### src/rtl/accumulator_pkg.sv
`default_nettype none
// ============================================================================
// Module   : accumulator_pkg
// Brief    : Shared CPU datapath constants.
// Revision : 1.0 - initial release
// ============================================================================
package accumulator_pkg;
   localparam int DATA_W = 8;
endpackage
`default_nettype wire

### src/rtl/accumulator.sv
`default_nettype none
// ============================================================================
// Module   : accumulator
// Brief    : Load/hold accumulator register with zero/negative status flags.
// Revision : 1.0 - initial release
// ============================================================================
module accumulator
   import accumulator_pkg::*;
#(
   parameter int WIDTH = DATA_W
) (
   input  logic             clk,
   input  logic             rst_n,
   input  logic             ACCwrite,
   input  logic [WIDTH-1:0] in,
   output logic [WIDTH-1:0] out,
   output logic             zero,
   output logic             neg
);

   logic [WIDTH-1:0] r_acc;

   // Reset takes priority, so a write coinciding with reset is discarded.
   always_ff @(posedge clk) begin
      if (!rst_n) begin
         r_acc <= '0;
      end else if (ACCwrite) begin
         r_acc <= in;
      end
   end

   assign out  = r_acc;
   assign zero = (r_acc == '0);
   assign neg  = r_acc[WIDTH-1];

endmodule
`default_nettype wire

### config.mk
export PLATFORM = ihp-sg13g2
export DESIGN_NAME = accumulator
export DESIGN_NICKNAME = d
export VERILOG_FILES = /design/src/rtl/accumulator_pkg.sv /design/src/rtl/accumulator.sv
export SDC_FILE = /design/constraint.sdc
export NUM_CORES = 1
export LEC_CHECK = 0
export BUFFER_PORTS_ARGS = -buffer_cell sg13g2_buf_4
export CELL_PAD_IN_SITES_DETAIL_PLACEMENT = 0
export CELL_PAD_IN_SITES_GLOBAL_PLACEMENT = 1
export CORE_AREA = 20 20 83 86
export CTS_CLUSTER_SIZE = 8
export DETAILED_ROUTE_END_ITERATION = 6
export DIE_AREA = 0 0 103 106
export PLACE_DENSITY = 0.5
export SYNTH_ARGS = -nofsm -noshare
export SYNTH_HDL_FRONTEND = slang
export SYNTH_SLANG_ARGS = --single-unit
### constraint.sdc
create_clock -name clk -period 0.8 [get_ports clk]
set_input_delay 0.08 -clock clk [delete_from_list [all_inputs] [get_ports clk]]
set_output_delay 0.08 -clock clk [all_outputs]
set_load 0.01 [all_outputs]
==> impl_metrics.ini <==
[run_status]
status = finished clean

[finish]
layout-drive-gt1-share_pct = 45.2
diodes = 0
largest_reg_flops = 8
syn2layout_area_growth_pct = 54.4
final_nets = 75
post-route-cell-area_um2 = 1080

[placement]
gp_congestion = 0.485
pre_cts_slack_ns = 0.128
place_area_um2 = 989
place.detailed.hpwl_mm = 1.22
port_buffers = 20

[routing]
drc_errors = 0
via_per_inst = 4.13
dr_wl_metal4_um = 0
wl_metal3_um = 702
postRouteAntennaNets = 0
drt_wl_total_mm = 1.43
drt-pass1-iter-count = 2
wl_per_cell_um = 23.1
drt-initial-drc-count = 4
vias = 256
metal2_length_um = 729

[yosys]
synthCells = 30
synth_area_per_cell_um2 = 23.3
ys_seq_area_share_pct = 56.0
synth_area_leaders = dfrbpq_1 56%, mux2_1 21%, and2_1 12%
synth-seq-cells = 8
synth_top_area_share_pct = 56.0
synth_cell_types = 7
yosysWarnings = 1
syn-cell-area_um2 = 700
synth_top_area_cell = dfrbpq_1

[timing]
finalSetupViolations = 0
hold_viol = 0
finalCritPeriodShare_pct = 96.5
finalCriticalPeriod_ns = 0.772
timing.final.ws_setup_ns = 0.0279
fin_skew_ns = 0
drv_fanout = 0
maxSlewViolCount = 0
max_freq_mhz = 1300
worstMarginPinSlew_ns = 0.102
rsz0062_at_grt = yes
slew_headroom_pct = 95.9

[pwr]
power_density_nw_per_um2 = 803
swShare_pct = 15.2
share_seq_of_total_power_pct = 66.8
intPower_uw = 736
power_switching_uw = 132
clkPwrFrac_pct = 17.6
irDropWorstVdd_mv = 3.70
comb_power_share_pct = 15.7
power_leakage_uw = 0.174

[cts]
clk_pin_slew_ns = 0.05
cts_tree = built
htree_levels = 1
cts_sinks = 8
cts_buffers = 3
clock_path_buffers = 2
ctsHoldBuffers = 0
insertion_delay_ns = 0.15
cts-root-buf = buf_2

[grt]
track_usage_pct = 2.05
grt_max_degree = 9
grt_pass1_wl_mm = 2.22
grt_pass1_vias = 302
antenna_found_initial = 0
grt.overflow.total = 0

[setup_path]
timing.rr.end = out[6]
r2r-start = out[6]
worstPathRequired_ns = 0.72
cp-end-kind = output port
crit_path_start_kind = flop
crit_arrival_ns = 0.69
reg2reg_slack_ns = 0.20
r2r_cells = 4
critPathMaxFanout = 3
crit_type = flop to output port

[floorplan]
ioPinCount = 21
placementRows = 16
initial_utilization_pct = 18.6
taps = 0
die_area_um2 = 10900
die_w_um = 103
die_h_um = 106
core-area_um2 = 3770

[worst_hold_path]
min_path_cells = 2
holdPathEnd = out[1]
hp-start = rst_n
hp-class = input pin to flop

[job]
maxCapViolCount = 0
[cell usage after synthesis]
cell and count:
and2_1 9, buf_1 1, buf_16 1, dfrbpq_1 8
mux2_1 8, nor4_1 2, tiehi 1
[worst max-delay path: stages (launching register included)]
cell,delay (ns)
dfrbpq_1,0.20
nor4_2,0.14
and2_1,0.13
buf_8,0.08
[routing by layer]
layer   track usage, %  vias up  share of wire (%)
Metal5               0        -                  0
Metal4               0        0                  0
Metal3            3.65        0                 49
Metal2            4.69       92                 51
Metal1               -      164                  -
[repair_timing]
action / in CTS / in global routing
pin swaps: 1 / 2
setup endpoints to repair: 1 / 1
gates resized for setup: 3 / 3
setup buffers: 1 / 3
endpoints found under the hold margin: 0 / 0
[how the worst max path moves through the flow]
stage,from,end,slack (ns)
after floorplan,out[7],zero,0.25
after global placement,out[7],zero,0.12
after detailed placement,out[7],zero,0.13
after CTS,out[6],zero,0.0004
after global routing,out[6],zero,-0.03
final,out[2],zero,0.03
[kinds of logic after synthesis]
group | count (synthesis) | synth area share [%]
flops | 8 | 56.0
simple gates | 11 | 14.8
mux | 8 | 20.7
other cells | 1 | 1.04
buf+inv | 2 | 7.51
[area by class of cell]
class                      count  area [um2]
tie                            8        58.1
multi-input combinational     19         270
sequential                     8         397
fill                         262        2690
timing repair buffer          24         328
clock buffer                   3        27.2
[cell usage in the layout, fill, tap and decap left out]
cell       n
buf_4     19
and2_1     9
mux2_1     8
tiehi      8
dfrbpq_1   5
buf_1      4
buf_2      3
dfrbpq_2   3
nor4_2     2
buf_8      1
[metrics by stage]
stage                     TNS (ns)  power (uW)  hold WS, ns  cells  utilization [%]
after floorplan                  0         643        0.167     37                -
final                            0         869        0.104     62             28.7
after global routing       -0.0274         906        0.103     62             28.7
after CTS                        0         870        0.101     59             27.7
after detailed placement         0         708        0.267     55             26.2
after global placement           0         710        0.268     55             26.2
[power groups by stage]
stage	clock (uW)	combinational, uW	sequential [uW]
floorplan	0	57.9	585
global placement	0	126	584
detailed placement	0	124	584
CTS	162	130	579
global route	176	148	582
finish	152	136	580
No activity file was read; power rests on OpenSTA's default activity.
